==> src/rtl/alu_seq_pkg.sv <==
// Shared types for the ALU sequencer: external ALU opcodes and sequencer FSM states.
package alu_seq_pkg;

    typedef enum logic [2:0] {
        OpAdd = 3'b000,
        OpSub = 3'b001,
        OpAnd = 3'b010,
        OpOr  = 3'b011,
        OpXor = 3'b100,
        OpSll = 3'b101,
        OpSrl = 3'b110,
        OpCas = 3'b111
    } opcode_e;

    typedef enum logic [1:0] {
        StIdle,
        StExec,
        StCasCmp,
        StCasWr
    } state_e;

endpackage

==> src/rtl/alu_seq_regfile.sv <==
// Register file: three operand read ports, one debug read port, two data write ports
// and a flag write to the top register that overrides any data write to the same entry.
module alu_seq_regfile #(
    parameter int unsigned DATA_W   = 32,
    parameter int unsigned NUM_REGS = 8,
    localparam int unsigned ADDR_W  = $clog2(NUM_REGS)
) (
    input  logic              clk,
    input  logic              rst_n,
    input  logic [ADDR_W-1:0] rd1_addr,
    output logic [DATA_W-1:0] rd1_data,
    input  logic [ADDR_W-1:0] rd2_addr,
    output logic [DATA_W-1:0] rd2_data,
    input  logic [ADDR_W-1:0] rd3_addr,
    output logic [DATA_W-1:0] rd3_data,
    input  logic [ADDR_W-1:0] dbg_addr,
    output logic [DATA_W-1:0] dbg_data,
    input  logic              wa_en,
    input  logic [ADDR_W-1:0] wa_addr,
    input  logic [DATA_W-1:0] wa_data,
    input  logic              wb_en,
    input  logic [ADDR_W-1:0] wb_addr,
    input  logic [DATA_W-1:0] wb_data,
    input  logic              flag_en,
    input  logic              flag_val
);

    localparam logic [ADDR_W-1:0] FlagAddr = ADDR_W'(NUM_REGS - 1);

    logic [DATA_W-1:0] regs_q [NUM_REGS];
    logic [DATA_W-1:0] regs_d [NUM_REGS];

    assign rd1_data = regs_q[rd1_addr];
    assign rd2_data = regs_q[rd2_addr];
    assign rd3_data = regs_q[rd3_addr];
    assign dbg_data = regs_q[dbg_addr];

    // Later assignments win: the flag write is applied last.
    always_comb begin
        regs_d = regs_q;
        if (wa_en) regs_d[wa_addr] = wa_data;
        if (wb_en) regs_d[wb_addr] = wb_data;
        if (flag_en) regs_d[FlagAddr] = {{(DATA_W - 1){1'b0}}, flag_val};
    end

    always_ff @(posedge clk or negedge rst_n) begin
        if (!rst_n) begin
            for (int i = 0; i < int'(NUM_REGS); i++) regs_q[i] <= '0;
        end else begin
            regs_q <= regs_d;
        end
    end

endmodule

==> src/rtl/alu_sequencer.sv <==
// Sequences register-to-register commands through an external combinational ALU,
// including a compare-and-swap that sets a flag in the top register.
module alu_sequencer
    import alu_seq_pkg::*;
#(
    parameter int unsigned DATA_W   = 32,
    parameter int unsigned NUM_REGS = 8,
    localparam int unsigned ADDR_W  = $clog2(NUM_REGS),
    localparam int unsigned CMD_W   = 3 + 3 * ADDR_W
) (
    input  logic              clk,
    input  logic              rst_n,
    input  logic [CMD_W-1:0]  cmd,
    input  logic              cmd_valid,
    output logic              cmd_ready,
    output logic [2:0]        alu_op,
    output logic [DATA_W-1:0] alu_a,
    output logic [DATA_W-1:0] alu_b,
    input  logic [DATA_W-1:0] alu_y,
    input  logic              alu_z,
    output logic              done,
    output logic [DATA_W-1:0] res,
    input  logic [ADDR_W-1:0] rd_addr,
    output logic [DATA_W-1:0] rd_data
);

    state_e            state_q;
    opcode_e           op_q;
    logic [ADDR_W-1:0] a1_q, a2_q, a3_q;
    logic              z_q;

    opcode_e           cmd_op;
    logic [ADDR_W-1:0] cmd_a1, cmd_a2, cmd_a3;
    logic [DATA_W-1:0] r1, r2, r3;
    logic              wa_en, wb_en, flag_en;
    logic [ADDR_W-1:0] wa_addr, wb_addr;
    logic [DATA_W-1:0] wa_data, wb_data;

    assign cmd_op = opcode_e'(cmd[CMD_W-1 -: 3]);
    assign cmd_a1 = cmd[3*ADDR_W-1 -: ADDR_W];
    assign cmd_a2 = cmd[2*ADDR_W-1 -: ADDR_W];
    assign cmd_a3 = cmd[ADDR_W-1:0];

    // cmd_ready is registered so it stays low through reset and rises on the first edge after.
    always_ff @(posedge clk or negedge rst_n) begin
        if (!rst_n) begin
            state_q   <= StIdle;
            op_q      <= OpAdd;
            a1_q      <= '0;
            a2_q      <= '0;
            a3_q      <= '0;
            z_q       <= 1'b0;
            cmd_ready <= 1'b0;
            done      <= 1'b0;
            res       <= '0;
        end else begin
            done <= 1'b0;
            unique case (state_q)
                StIdle: begin
                    cmd_ready <= 1'b1;
                    if (cmd_valid && cmd_ready) begin
                        op_q      <= cmd_op;
                        a1_q      <= cmd_a1;
                        a2_q      <= cmd_a2;
                        a3_q      <= cmd_a3;
                        cmd_ready <= 1'b0;
                        state_q   <= (cmd_op == OpCas) ? StCasCmp : StExec;
                    end
                end
                StExec: begin
                    res       <= alu_y;
                    done      <= 1'b1;
                    cmd_ready <= 1'b1;
                    state_q   <= StIdle;
                end
                StCasCmp: begin
                    z_q     <= alu_z;
                    state_q <= StCasWr;
                end
                StCasWr: begin
                    res       <= {{(DATA_W - 1){1'b0}}, z_q};
                    done      <= 1'b1;
                    cmd_ready <= 1'b1;
                    state_q   <= StIdle;
                end
                default: state_q <= StIdle;
            endcase
        end
    end

    always_comb begin
        wa_en   = 1'b0;
        wa_addr = a3_q;
        wa_data = alu_y;
        wb_en   = 1'b0;
        wb_addr = a3_q;
        wb_data = r1;
        flag_en = 1'b0;
        alu_op  = '0;
        alu_a   = '0;
        alu_b   = '0;
        unique case (state_q)
            StExec: begin
                wa_en  = 1'b1;
                alu_op = op_q;
                alu_a  = r1;
                alu_b  = r2;
            end
            StCasCmp: begin
                alu_op = OpSub;
                alu_a  = r1;
                alu_b  = r2;
            end
            StCasWr: begin
                flag_en = 1'b1;
                if (z_q) begin
                    wa_en   = 1'b1;
                    wa_addr = a1_q;
                    wa_data = r3;
                    wb_en   = 1'b1;
                end
            end
            default: ;
        endcase
    end

    alu_seq_regfile #(
        .DATA_W   (DATA_W),
        .NUM_REGS (NUM_REGS)
    ) u_regfile (
        .clk      (clk),
        .rst_n    (rst_n),
        .rd1_addr (a1_q),
        .rd1_data (r1),
        .rd2_addr (a2_q),
        .rd2_data (r2),
        .rd3_addr (a3_q),
        .rd3_data (r3),
        .dbg_addr (rd_addr),
        .dbg_data (rd_data),
        .wa_en    (wa_en),
        .wa_addr  (wa_addr),
        .wa_data  (wa_data),
        .wb_en    (wb_en),
        .wb_addr  (wb_addr),
        .wb_data  (wb_data),
        .flag_en  (flag_en),
        .flag_val (z_q)
    );

endmodule

==> config.mk <==
export PLATFORM = asap7
export DESIGN_NAME = alu_sequencer
export DESIGN_NICKNAME = d
export VERILOG_FILES = /design/src/rtl/alu_seq_pkg.sv /design/src/rtl/alu_seq_regfile.sv /design/src/rtl/alu_sequencer.sv
export SDC_FILE = /design/constraint.sdc
export NUM_CORES = 1
export LEC_CHECK = 0
export ABC_CLOCK_PERIOD_IN_PS = 320
export BUFFER_PORTS_ARGS = -buffer_cell BUFx2_ASAP7_75t_R
export CORE_AREA = 0.8 0.8 27.7 27.9
export CORNER = TC
export CTS_BUF_LIST = BUFx8_ASAP7_75t_R
export DETAILED_ROUTE_END_ITERATION = 8
export DIE_AREA = 0 0 28.5 28.7
export GPL_TIMING_DRIVEN = 0
export PLACE_DENSITY = 0.71
export SYNTH_ARGS = -nofsm -noshare
export SYNTH_HDL_FRONTEND = slang
export SYNTH_SLANG_ARGS = --single-unit
==> constraint.sdc <==
# times in ps, capacitances in fF
create_clock -name clk -period 320 [get_ports clk]
set_input_delay 64 -clock clk [delete_from_list [all_inputs] [get_ports clk]]
set_output_delay 64 -clock clk [all_outputs]
set_load 1 [all_outputs]
==> results of run 1 <==
[power groups by stage]
| stage | logic (mW) | registers (mW) | clock network (mW) |
|---|---|---|---|
| final | 8.64 | 2.29 | 1.04 |
| after global routing | 8.59 | 2.31 | 1.05 |
| after CTS | 7.90 | 2.27 | 1.01 |
| after detailed placement | 6.09 | 2.31 | 0 |
| after global placement | 6.02 | 2.31 | 0 |
| after floorplan | 4.58 | 2.23 | 0 |
[stage by stage]
step           hold WS (ps)  setup TNS, ps
2_1_floorplan          42.8           -109
3_3_place_gp           58.3        -119428
3_5_place_dp           58.3         -21374
4_1_cts                4.81         -14749
5_1_grt                3.41         -21369
6_report               3.40         -21633
[cells in the mapped netlist, drive strengths merged, types with 40 or more instances]
| library cell | n |
|---|---|
| AND2 | 95 |
| AND3 | 87 |
| AO21 | 217 |
| AO22 | 40 |
| AO221 | 52 |
| AO222 | 144 |
| AO32 | 54 |
| BUF | 284 |
| DFFASRHQN | 305 |
| INV | 304 |
| NAND2 | 401 |
| NOR2 | 97 |
| OA21 | 55 |
| OA211 | 394 |
| OR3 | 114 |
[routing by layer]
| layer | track usage | vias to the layer above | part of all wire | routed length (µm) |
|---|---|---|---|---|
| M3 | 0.449 | 6619 | 0.41 | 7600 |
| M7 | 0.0102 | - | 0.0048 | 89 |
| M2 | 0.452 | 19761 | 0.21 | 3990 |
| M1 | - | 11553 | - | - |
| M4 | 0.176 | 2096 | 0.24 | 4390 |
| M6 | 0.0317 | 46 | 0.024 | 447 |
| M5 | 0.154 | 420 | 0.11 | 2080 |
[tightest hold or removal path: stages]
cell    delay (ps)
BUFx2           16
AND3x1          14
AO21x1          18
[area by class of cell]
type | count | area [µm²] | share of cell area
Buffer | 278 | 41.7 | 0.0903
Timing Repair Buffer | 484 | 54.3 | 0.118
Clock buffer | 52 | 9.10 | 0.0197
Sequential cell | 305 | 116 | 0.251
Inverter | 304 | 13.8 | 0.0300
Tap cell | 251 | 7.32 | 0.0159
Clock inverter | 22 | 1.12 | 0.00243
Tie cell | 305 | 13.3 | 0.0289
Multi-Input combinational cell | 1879 | 205 | 0.445
[sequential cells by signal, indices dropped and copies added, names as in the netlist]
register          count
u_regfile.regs_q    256
res                  32
a1_q                  3
a2_q                  3
a3_q                  3
op_q                  3
state_q               2
cmd_ready             1
done                  1
z_q                   1
[placed cells by master, fill, tap and decap left out, types with 5 or more instances in the layout]
| master | instances |
|---|---|
| AND2x2 | 69 |
| AND2x4 | 23 |
| AND3x1 | 78 |
| AND3x2 | 7 |
| AO21x1 | 216 |
| AO221x1 | 52 |
| AO222x2 | 144 |
| AO22x1 | 33 |
| AO22x2 | 7 |
| AO32x1 | 53 |
| AOI21x1 | 5 |
| BUFx12f | 117 |
| BUFx2 | 184 |
| BUFx3 | 266 |
| BUFx4f | 37 |
| BUFx6f | 153 |
| BUFx8 | 53 |
| DFFASRHQNx1 | 305 |
| INVx1 | 296 |
| INVx2 | 22 |
| NAND2x1 | 377 |
| NAND2x2 | 25 |
| NOR2x1 | 80 |
| NOR2x2 | 17 |
| OA211x2 | 394 |
| OA21x2 | 55 |
| OA222x2 | 11 |
| OA22x2 | 19 |
| OAI21x1 | 10 |
| OR2x2 | 23 |
| OR3x1 | 114 |
| OR4x1 | 6 |
| OR4x2 | 32 |
| OR5x1 | 5 |
| TIEHIx1 | 305 |
[cell families (layout without fill, tap and decap cells)]
family	Yosys count	after routing	share of synthesized area
flops	305	305	0.330
simple gates	870	872	0.221
other cells	1	305	0.000125
buf+inv	588	1140	0.101
compound gates	1007	1007	0.349
[timing repair]
action	4_1_cts	5_1_grt
gates cloned	39	22
setup buffers	179	53
gates resized for setup	829	175
endpoints found under the setup margin	354	355
hold buffers	15	0
pin swaps	317	162
hold endpoints to repair	53	0
[worst paths after layout]
path	start	to	cells past startpoint
setup / recovery	a1_q[0]	alu_a[31]	7
hold / removal	alu_y[19]	res[19]	3
setup reg to reg	state_q[1]	u_regfile.regs_q[222]	12
hold reg to reg	res[0]	res[0]	1
max in group asynchronous	rst_n	res[7]	6
min in group asynchronous	rst_n	u_regfile.regs_q[205]	3
==> impl_metrics.tcl, run 1 <==
set metrics [dict create \
    tightest_slew_ps 217 \
    power_frac_seq 0.192 \
    synth_area_um2 351 \
    num_vias 40495 \
    max_freq_mhz 2170 \
    path_max_fanout 10 \
    grtUsageTotal 0.251 \
    cts_buffers 41 \
    hpwl_um 11700 \
    status "complete, but fails checks" \
    fin_crit_sh 1.44 \
    cp-start-kind "flip-flop" \
    finalPower_mw 12.0 \
    p_switching_mw 5.31 \
    worstSetupEndpointType "primary output" \
    post-place-ws_ps -94.7 \
    p_leak_nw 411 \
    max-slew-margin-rel 0.321 \
    port_buffers 181 \
    ctsRootBufferMaster "BUFx8" \
    critPathMaxStageDelay_ps 58 \
    switching_share 0.443 \
    drv_slew 0 \
    synth_top_flop_cell "DFFASRHQNx1" \
    slowest_stage "DFFASRHQNx1" \
    fillers 3387 \
    violations "negative setup slack" \
    powerDensity_nw_per_um2 26000 \
    die-area_um2 818 \
    hold_viol 0 \
    grt_overflow 0 \
    stdcell_area_um2 461 \
    rrSetupSlack_ps -70 \
    cap_violations 0 \
    avgSynthCellArea_um2 0.127 \
    antennaDiodeCount 0 \
    instances_no_fill 3880 \
    drt_pass1_iterations 5 \
    crit_type "reg -> out" \
    grt_pass1_vias 32997 \
    ioPinCount 184 \
    drc 0 \
    ir_worst_vdd_v 0.00964 \
    wl_um 18600 \
    dpl-instance-area_um2 388 \
    setup_viol 355 \
    synth_top_area_frac 0.330 \
    cts.sinks 305 \
    cts_max_level 2 \
    grt_max_degree 71 \
    cp_data_required_time_ps 256 \
    clockBufferDepth 3 \
    p_comb_frac 0.722 \
    synth.yosys.seq_area_share 0.330 \
    post-route-util 0.637 \
    start_util 0.484 \
    grt_pass1_wl_um 23600 \
    yosysUniqueCellTypes 39 \
    ys_async_sr_fraction 1.00 \
    fp.dieW_um 28.5 \
    antenna_left 0 \
    cp_top_family "simple AND/OR/NAND/NOR gates" \
    crit_chain "BUFx6f -> NOR2x2 -> BUFx2 -> OA211x2 -> OR4x2 -> AND2x2 -> BUFx3" \
    die_h_um 28.7 \
    clkTransAtPathRegs_ps 15 \
    synth_seq_cells 305 \
    area_delta_synth_final_pct 31.6 \
    crit_buf_inv 3 \
    skew_ps 9.65 \
    yosysTopAreaCell "DFFASRHQNx1" \
    p_int_mw 6.67 \
    finalCriticalPeriod_ps 460 \
    gp_congestion 0.767 \
    layout.nets 3649 \
    clk_latency_ps 96 \
    wire_per_inst_um 4.79 \
    drive_above_1_share 0.464 \
    rows 100 \
    hp-class "in -> reg" \
    drt_iter0_markers 1952 \
    ys.warnings.count 1 \
    pwr-share-clk 0.087 \
    fin_ws_ps -140 \
    rsz0062_at_grt "true" \
    arrival_ps 396 \
    tritoncts "done" \
    via_per_inst 10.4 \
    synth_area_leaders "DFFASRHQNx1 33%, OA211x2 13%, NAND2x1 10%" \
    dp.cells 3511 \
    syn_inst 2771 \
    core_area_um2 725 \
]
(Power assumes the default switching activity.)
==> inputs of run 2 (changes only) <==
--- a/config.mk
+++ b/config.mk
@@ -5,13 +5,14 @@
 export SDC_FILE = /design/constraint.sdc
 export NUM_CORES = 1
 export LEC_CHECK = 0
+export ABC_AREA = 1
 export ABC_CLOCK_PERIOD_IN_PS = 320
-export BUFFER_PORTS_ARGS = -buffer_cell BUFx2_ASAP7_75t_R
-export CORE_AREA = 0.8 0.8 27.7 27.9
+export BUFFER_PORTS_ARGS = -buffer_cell BUFx4_ASAP7_75t_R
+export CORE_AREA = 0.8 0.8 30.8 31
 export CORNER = TC
 export CTS_BUF_LIST = BUFx8_ASAP7_75t_R
 export DETAILED_ROUTE_END_ITERATION = 8
-export DIE_AREA = 0 0 28.5 28.7
+export DIE_AREA = 0 0 31.6 31.8
 export GPL_TIMING_DRIVEN = 0
 export PLACE_DENSITY = 0.71
 export SYNTH_ARGS = -nofsm -noshare
==> run 2 against run 1 <==
- the flow still finishes with violations (negative setup slack)
- worst hold slack worse by 2.7 ps
- critical path type unchanged
- non-clock buffer count up 83
- area after synthesis up 25%
- worst setup slack better by 12 ps
- wire length up 20%
- clock-buffer cell count down 1
- clock skew up 2.5 ps
- sequential power up 22%
- power up 13%
==> impl_metrics.tcl, run 2 <==
set metrics [dict create \
    wire_per_inst_um 4.59 \
    via_per_inst 9.49 \
    synth.top_cells.by_count "734 x AO21x1, 492 x NAND2x1, 467 x AOI21x1" \
    wl_m2_um 5210 \
    clkTransAtPathRegs_ps 15 \
    die-area_um2 1000 \
    ioPinCount 184 \
    avgSynthCellArea_um2 0.119 \
    rsz0062_at_grt "true" \
    drt_pass1_iterations 6 \
    violations "negative setup slack" \
    path_max_fanout 10 \
    cts_buffers 42 \
    ys_async_sr_fraction 1.00 \
    clk_latency_ps 98 \
    worstSetupEndpointType "primary output" \
    tritoncts "done" \
    clockBufferDepth 3 \
    fillers 4550 \
    crit_type "reg -> out" \
    yosysMostFrequentCell "AO21x1" \
    grt_max_degree 81 \
    largest_reg_flops 256 \
    synth.yosys.seq_area_share 0.265 \
    drv_slew 0 \
    arrival_ps 384 \
    drive_above_1_share 0.275 \
    cap_violations 0 \
    max-slew-margin-rel 0.0945 \
    hp-class "in -> reg" \
    fp.dieW_um 31.6 \
    grtUsageTotal 0.247 \
    synth_area_um2 437 \
    fin_crit_sh 1.40 \
    wl_m4_um 5210 \
    finalCriticalPeriod_ps 448 \
    cts_max_level 2 \
    antennaDiodeCount 0 \
    p_leak_nw 509 \
    synth_area_leaders "DFFASRHQNx1 26%, AO21x1 15%, AOI21x1 12%" \
    tightest_slew_ps 290 \
    cp-start-kind "flip-flop" \
    status "complete, but fails checks" \
    pwr-share-clk 0.076 \
    p_switching_mw 6.97 \
    p_int_mw 6.55 \
    grt_pass1_vias 36758 \
    antenna_left 0 \
    cts.sinks 305 \
    ir_worst_vdd_v 0.00926 \
    finalPower_mw 13.5 \
    power_frac_seq 0.206 \
    area_delta_synth_final_pct 29.9 \
    max_freq_mhz 2230 \
    layout.nets 4623 \
    drc 0 \
    start_util 0.486 \
    drt_iter0_markers 1358 \
    final_common_cell "AO21x1" \
    reg_top3 "u_regfile.regs_q (256), res (32)" \
    switching_share 0.515 \
    die_h_um 31.8 \
    top_register "u_regfile.regs_q" \
    yosysTopAreaCell "DFFASRHQNx1" \
    grt_pass1_wl_um 27700 \
    hold_viol 0 \
    core_area_um2 898 \
    port_buffers 183 \
    rows 111 \
    synth_seq_cells 305 \
    setup_viol 356 \
    hpwl_um 13800 \
    synth_top_area_frac 0.265 \
    powerDensity_nw_per_um2 23800 \
    gp_congestion 0.730 \
    ys.warnings.count 1 \
    most-common-layout-cells "732 x AO21x1, 467 x AOI21x1, 375 x NAND2x1, 305 x DFFASRHQNx1, 305 x TIEHIx1" \
    ctsRootBufferMaster "BUFx8" \
    fin_ws_ps -128 \
    synth_top_flop_cell "DFFASRHQNx1" \
    p_comb_frac 0.717 \
    grt_overflow 0 \
    wl_m3_um 9270 \
    wl_um 22400 \
    skew_ps 12.2 \
    syn_inst 3682 \
    post-place-ws_ps -138 \
    num_vias 46241 \
    yosysUniqueCellTypes 30 \
    cp_data_required_time_ps 256 \
]
-- run 2: cell count changes after synthesis, moves of 54 or more --
cell      before  now
OR3x1        114    1
AOI21x1        5  467
AO32x1        54    0
AO21x1       217  734
OA211x2      394    0
OAI21x1       10  220
AND3x1        86  154
NOR2x1        95  285
NAND3x1        0  130
AOI211x1       0  100
AO222x2      144    0
NAND2x1      400  492
-- run 2: area by class of cell --
class,instances,area (µm²),area share
tie,305,13.3,0.0235
clock inverter,17,0.802,0.00141
multi-input combinational,2771,297,0.523
inverter,302,13.9,0.0245
tap,278,8.11,0.0143
sequential,305,116,0.204
clock buffer,51,8.92,0.0157
buffer,296,43.4,0.0766
timing repair buffer,549,66.6,0.117
-- run 2: layer usage --
| layer | global-route usage | share of wire |
|---|---|---|
| M2 | 0.454 | 0.23 |
| M3 | 0.434 | 0.41 |
| M4 | 0.187 | 0.23 |
| M5 | 0.142 | 0.10 |
| M6 | 0.0192 | 0.016 |
| M7 | 0.00840 | 0.0026 |
-- run 2: logic make-up after synthesis --
logic type,Yosys count,share of synthesized area
compound gates,1570,0.385
simple gates,1200,0.266
buf+inv,606,0.0846
flops,305,0.265
other cells,1,0.000100
-- run 2: worst max-delay path, cell delays in order (launching register included) --
cell         delay (ps)
DFFASRHQNx1          94
INVx2                40
BUFx2                53
AO21x1               37
AOI21x1              21
BUFx4f               23
-- run 2: repair_timing --
action,CTS,global route
hold buffers,24,0
gates cloned,28,31
pin swaps,138,281
setup endpoints to repair,355,355
gates resized for setup,576,352
hold endpoints to repair,101,0
setup buffers,189,108
-- run 2: power groups by stage --
stage	combinational [mW]	clock, mW	sequential (mW)
2_1_floorplan	5.85	0	2.59
3_3_place_gp	7.61	0	2.78
3_5_place_dp	7.67	0	2.77
4_1_cts	8.78	0.997	2.75
5_1_grt	9.73	1.04	2.80
6_report	9.70	1.03	2.79
-- run 2: final timing paths --
path | from | to | slack (ps) | depth (start not counted)
min reg2reg | res[10] | res[10] | 70 | 2
max in group asynchronous | rst_n | res[18] | 101 | 5
min | alu_y[3] | res[3] | 0.7 | 2
max | a2_q[2] | alu_b[25] | -128 | 5
min in group asynchronous | rst_n | u_regfile.regs_q[27] | 13 | 3
max reg2reg | state_q[1] | u_regfile.regs_q[179] | -103 | 16
-- run 2: per-stage QoR --
step	hold WS, ps	instance area, µm²	instances	setup TNS [ps]	util
5_1_grt	0.846	568	4874	-31844	0.632
3_5_place_dp	69.9	483	4450	-31050	0.538
6_report	0.651	568	4874	-30632	0.632
4_1_cts	0.0754	539	4759	-19622	0.601
3_3_place_gp	70.1	482	4447	-47191	0.536
2_1_floorplan	42.8	455	3986	-3165	-
==> inputs of run 3 (changes only) <==
--- a/config.mk
+++ b/config.mk
@@ -8,13 +8,15 @@
 export ABC_AREA = 1
 export ABC_CLOCK_PERIOD_IN_PS = 320
 export BUFFER_PORTS_ARGS = -buffer_cell BUFx4_ASAP7_75t_R
-export CORE_AREA = 0.8 0.8 30.8 31
+export CELL_PAD_IN_SITES_DETAIL_PLACEMENT = 0
+export CELL_PAD_IN_SITES_GLOBAL_PLACEMENT = 1
+export CORE_AREA = 0.8 0.8 32.1 32.3
 export CORNER = TC
 export CTS_BUF_LIST = BUFx8_ASAP7_75t_R
 export DETAILED_ROUTE_END_ITERATION = 8
-export DIE_AREA = 0 0 31.6 31.8
+export DIE_AREA = 0 0 32.9 33.1
 export GPL_TIMING_DRIVEN = 0
-export PLACE_DENSITY = 0.71
+export PLACE_DENSITY_LB_ADDON = 0.1
 export SYNTH_ARGS = -nofsm -noshare
 export SYNTH_HDL_FRONTEND = slang
 export SYNTH_SLANG_ARGS = --single-unit
==> run 3 against run 2 <==
- the run still ends with negative setup slack unresolved
- clock skew shrank 5.1 ps
- wire length rose by 5.4%
- sequential power about the same
- via count decreased by 1.3%
- final cell count increased by 0.55%
- combinational power is 4% higher
- sequential share of layout area shrank 0.059 points
- global-route usage is 0.41 points lower
- largest cell class unchanged
==> impl_metrics.tcl, run 3 (same netlist as run 2, synthesis figures left out) <==
set metrics [dict create \
    tritoncts "done" \
    max_freq_mhz 2300 \
    drt_pass1_iterations 5 \
    reg_top3 "u_regfile.regs_q (256), res (32)" \
    drive_above_1_share 0.274 \
    drv_slew 0 \
    antennaDiodeCount 0 \
    violations "negative setup slack" \
    clk_latency_ps 98 \
    top_register "u_regfile.regs_q" \
    ctsRootBufferMaster "BUFx8" \
    grt_max_degree 101 \
    powerDensity_nw_per_um2 24700 \
    antenna_left 0 \
    r2r_cells 12 \
    seqCellArea_um2 116 \
    die_h_um 33.1 \
    num_vias 45622 \
    rows 116 \
    hpwl_um 15000 \
    hp-class "in -> async" \
    via_per_inst 9.31 \
    critPathMostFrequentCell "AO21x1" \
    area_delta_synth_final_pct 30.3 \
    cp_data_required_time_ps 256 \
    most-common-layout-cells "731 x AO21x1, 467 x AOI21x1, 413 x NAND2x1, 305 x DFFASRHQNx1, 305 x TIEHIx1" \
    drt_iter0_markers 931 \
    tns_ps -19690 \
    rr_startpoint "state_q[0]" \
    grt_overflow 0 \
    arrival_ps 371 \
    finalCriticalPeriod_ps 435 \
    fin_ws_ps -115 \
    max-slew-margin-rel 0.0539 \
    wl_m2_um 6580 \
    wire_per_inst_um 4.81 \
    crit_type "reg -> out" \
    startpoint "a2_q[1]" \
    slowest_stage "DFFASRHQNx1" \
    rsz0062_at_grt "true" \
    clockBufferDepth 3 \
    skew_ps 7.06 \
    gp_congestion 0.706 \
    wl_m3_um 10200 \
    fin_crit_sh 1.36 \
    grt_use_m3 0.439 \
    finalPower_mw 14.0 \
    grt_pass1_wl_um 29000 \
    cts_max_level 2 \
    top_usage_layer "M2" \
    fillers 5567 \
    grtUsageTotal 0.242 \
    ioPinCount 184 \
    wl_um 23600 \
    drc 0 \
    port_buffers 183 \
    core_area_um2 979 \
    use_m2 0.487 \
    layout.nets 4628 \
    largest_reg_flops 256 \
    die-area_um2 1090 \
    clkTransAtPathRegs_ps 15 \
    cap_violations 0 \
    r2r_end "u_regfile.regs_q[52]" \
    start_util 0.446 \
    multi_input_area_um2 297 \
    tightest_slew_ps 303 \
    critPathMaxStageDelay_ps 72 \
    grt_pass1_vias 35038 \
    hold_viol 0 \
    setup_viol 354 \
    rrSetupSlack_ps -65 \
    worstSetupEndpointType "primary output" \
    status "complete, but fails checks" \
    crit_chain "INVx2 -> BUFx12f -> BUFx12f -> AO21x1 -> AO21x1 -> AO21x1 -> AOI21x1 -> BUFx4f" \
    cts.sinks 305 \
    cts_buffers 44 \
    wl_m4_um 4770 \
    p_leak_nw 500 \
    grtUsagem4 0.160 \
    final_common_cell "AO21x1" \
    fp.dieW_um 32.9 \
    path_max_fanout 7 \
    ir_worst_vdd_v 0.00969 \
    cp-start-kind "flip-flop" \
]
[run 3: cell types whose count changed in the layout (fill, tap and decap cells not counted), moves of 11 or more]
cell / change
BUFx6f: +26
NAND3x2: +13
NAND2x2: -38
NAND3x1: -13
NAND2x1: +38
BUFx4f: -11
[run 3: where the power goes]
part	internal (mW)	switching [mW]	total, mW
clock	0.643	0.509	1.15
combinational	4.27	5.81	10.1
sequential	1.97	0.829	2.80
total	6.89	7.14	14.0
[run 3: area by class of cell]
type,instances,share of cell area
Multi-Input combinational cell,2771,0.521
Tie cell,305,0.0234
Timing Repair Buffer,547,0.112
Clock inverter,19,0.00172
Clock buffer,60,0.0184
Inverter,302,0.0247
Sequential cell,305,0.203
Tap cell,291,0.0149
Buffer,301,0.0810
[run 3: worst max path at each step]
stage,depth (start not counted),to
6_report,8,alu_b[22]
5_1_grt,8,alu_b[22]
4_1_cts,7,alu_b[12]
3_5_place_dp,7,alu_a[22]
3_3_place_gp,7,alu_a[22]
2_1_floorplan,9,u_regfile.regs_q[34]
[run 3: per-stage QoR]
stage | hold slack (ps) | worst slack, ps | cells | instance area (µm²) | utilization
2_1_floorplan | 42.8 | -24.2 | 3986 | 455 | -
3_3_place_gp | 69.3 | -153 | 4460 | 482 | 0.492
3_5_place_dp | 67.1 | -149 | 4463 | 484 | 0.494
4_1_cts | 0.792 | -107 | 4675 | 521 | 0.532
5_1_grt | 2.21 | -118 | 4901 | 569 | 0.581
6_report | 5.47 | -115 | 4901 | 569 | 0.581
[run 3: timing repair]
item	CTS	global route
resized for setup	410	514
hold buffers	33	1
pin swaps	81	213
cloned	13	27
endpoints found under the setup margin	355	355
setup buffers	87	203
endpoints found under the hold margin	70	1
[run 3: layer usage]
layer | share of wire | vias to the layer above
M1 | - | 13940
M4 | 0.20 | 1167
M6 | 0.0064 | 33
M5 | 0.072 | 139
M3 | 0.43 | 5736
M7 | 0.0064 | -
M2 | 0.28 | 24607
[run 3: worst max-delay path, delay by kind of cell, from the launching register on]
| family | cells | cell delay (ps) |
|---|---|---|
| DFF | 1 | 72 |
| buffers and inverters | 4 | 98 |
| AOI/OAI and AO/OA | 4 | 89 |
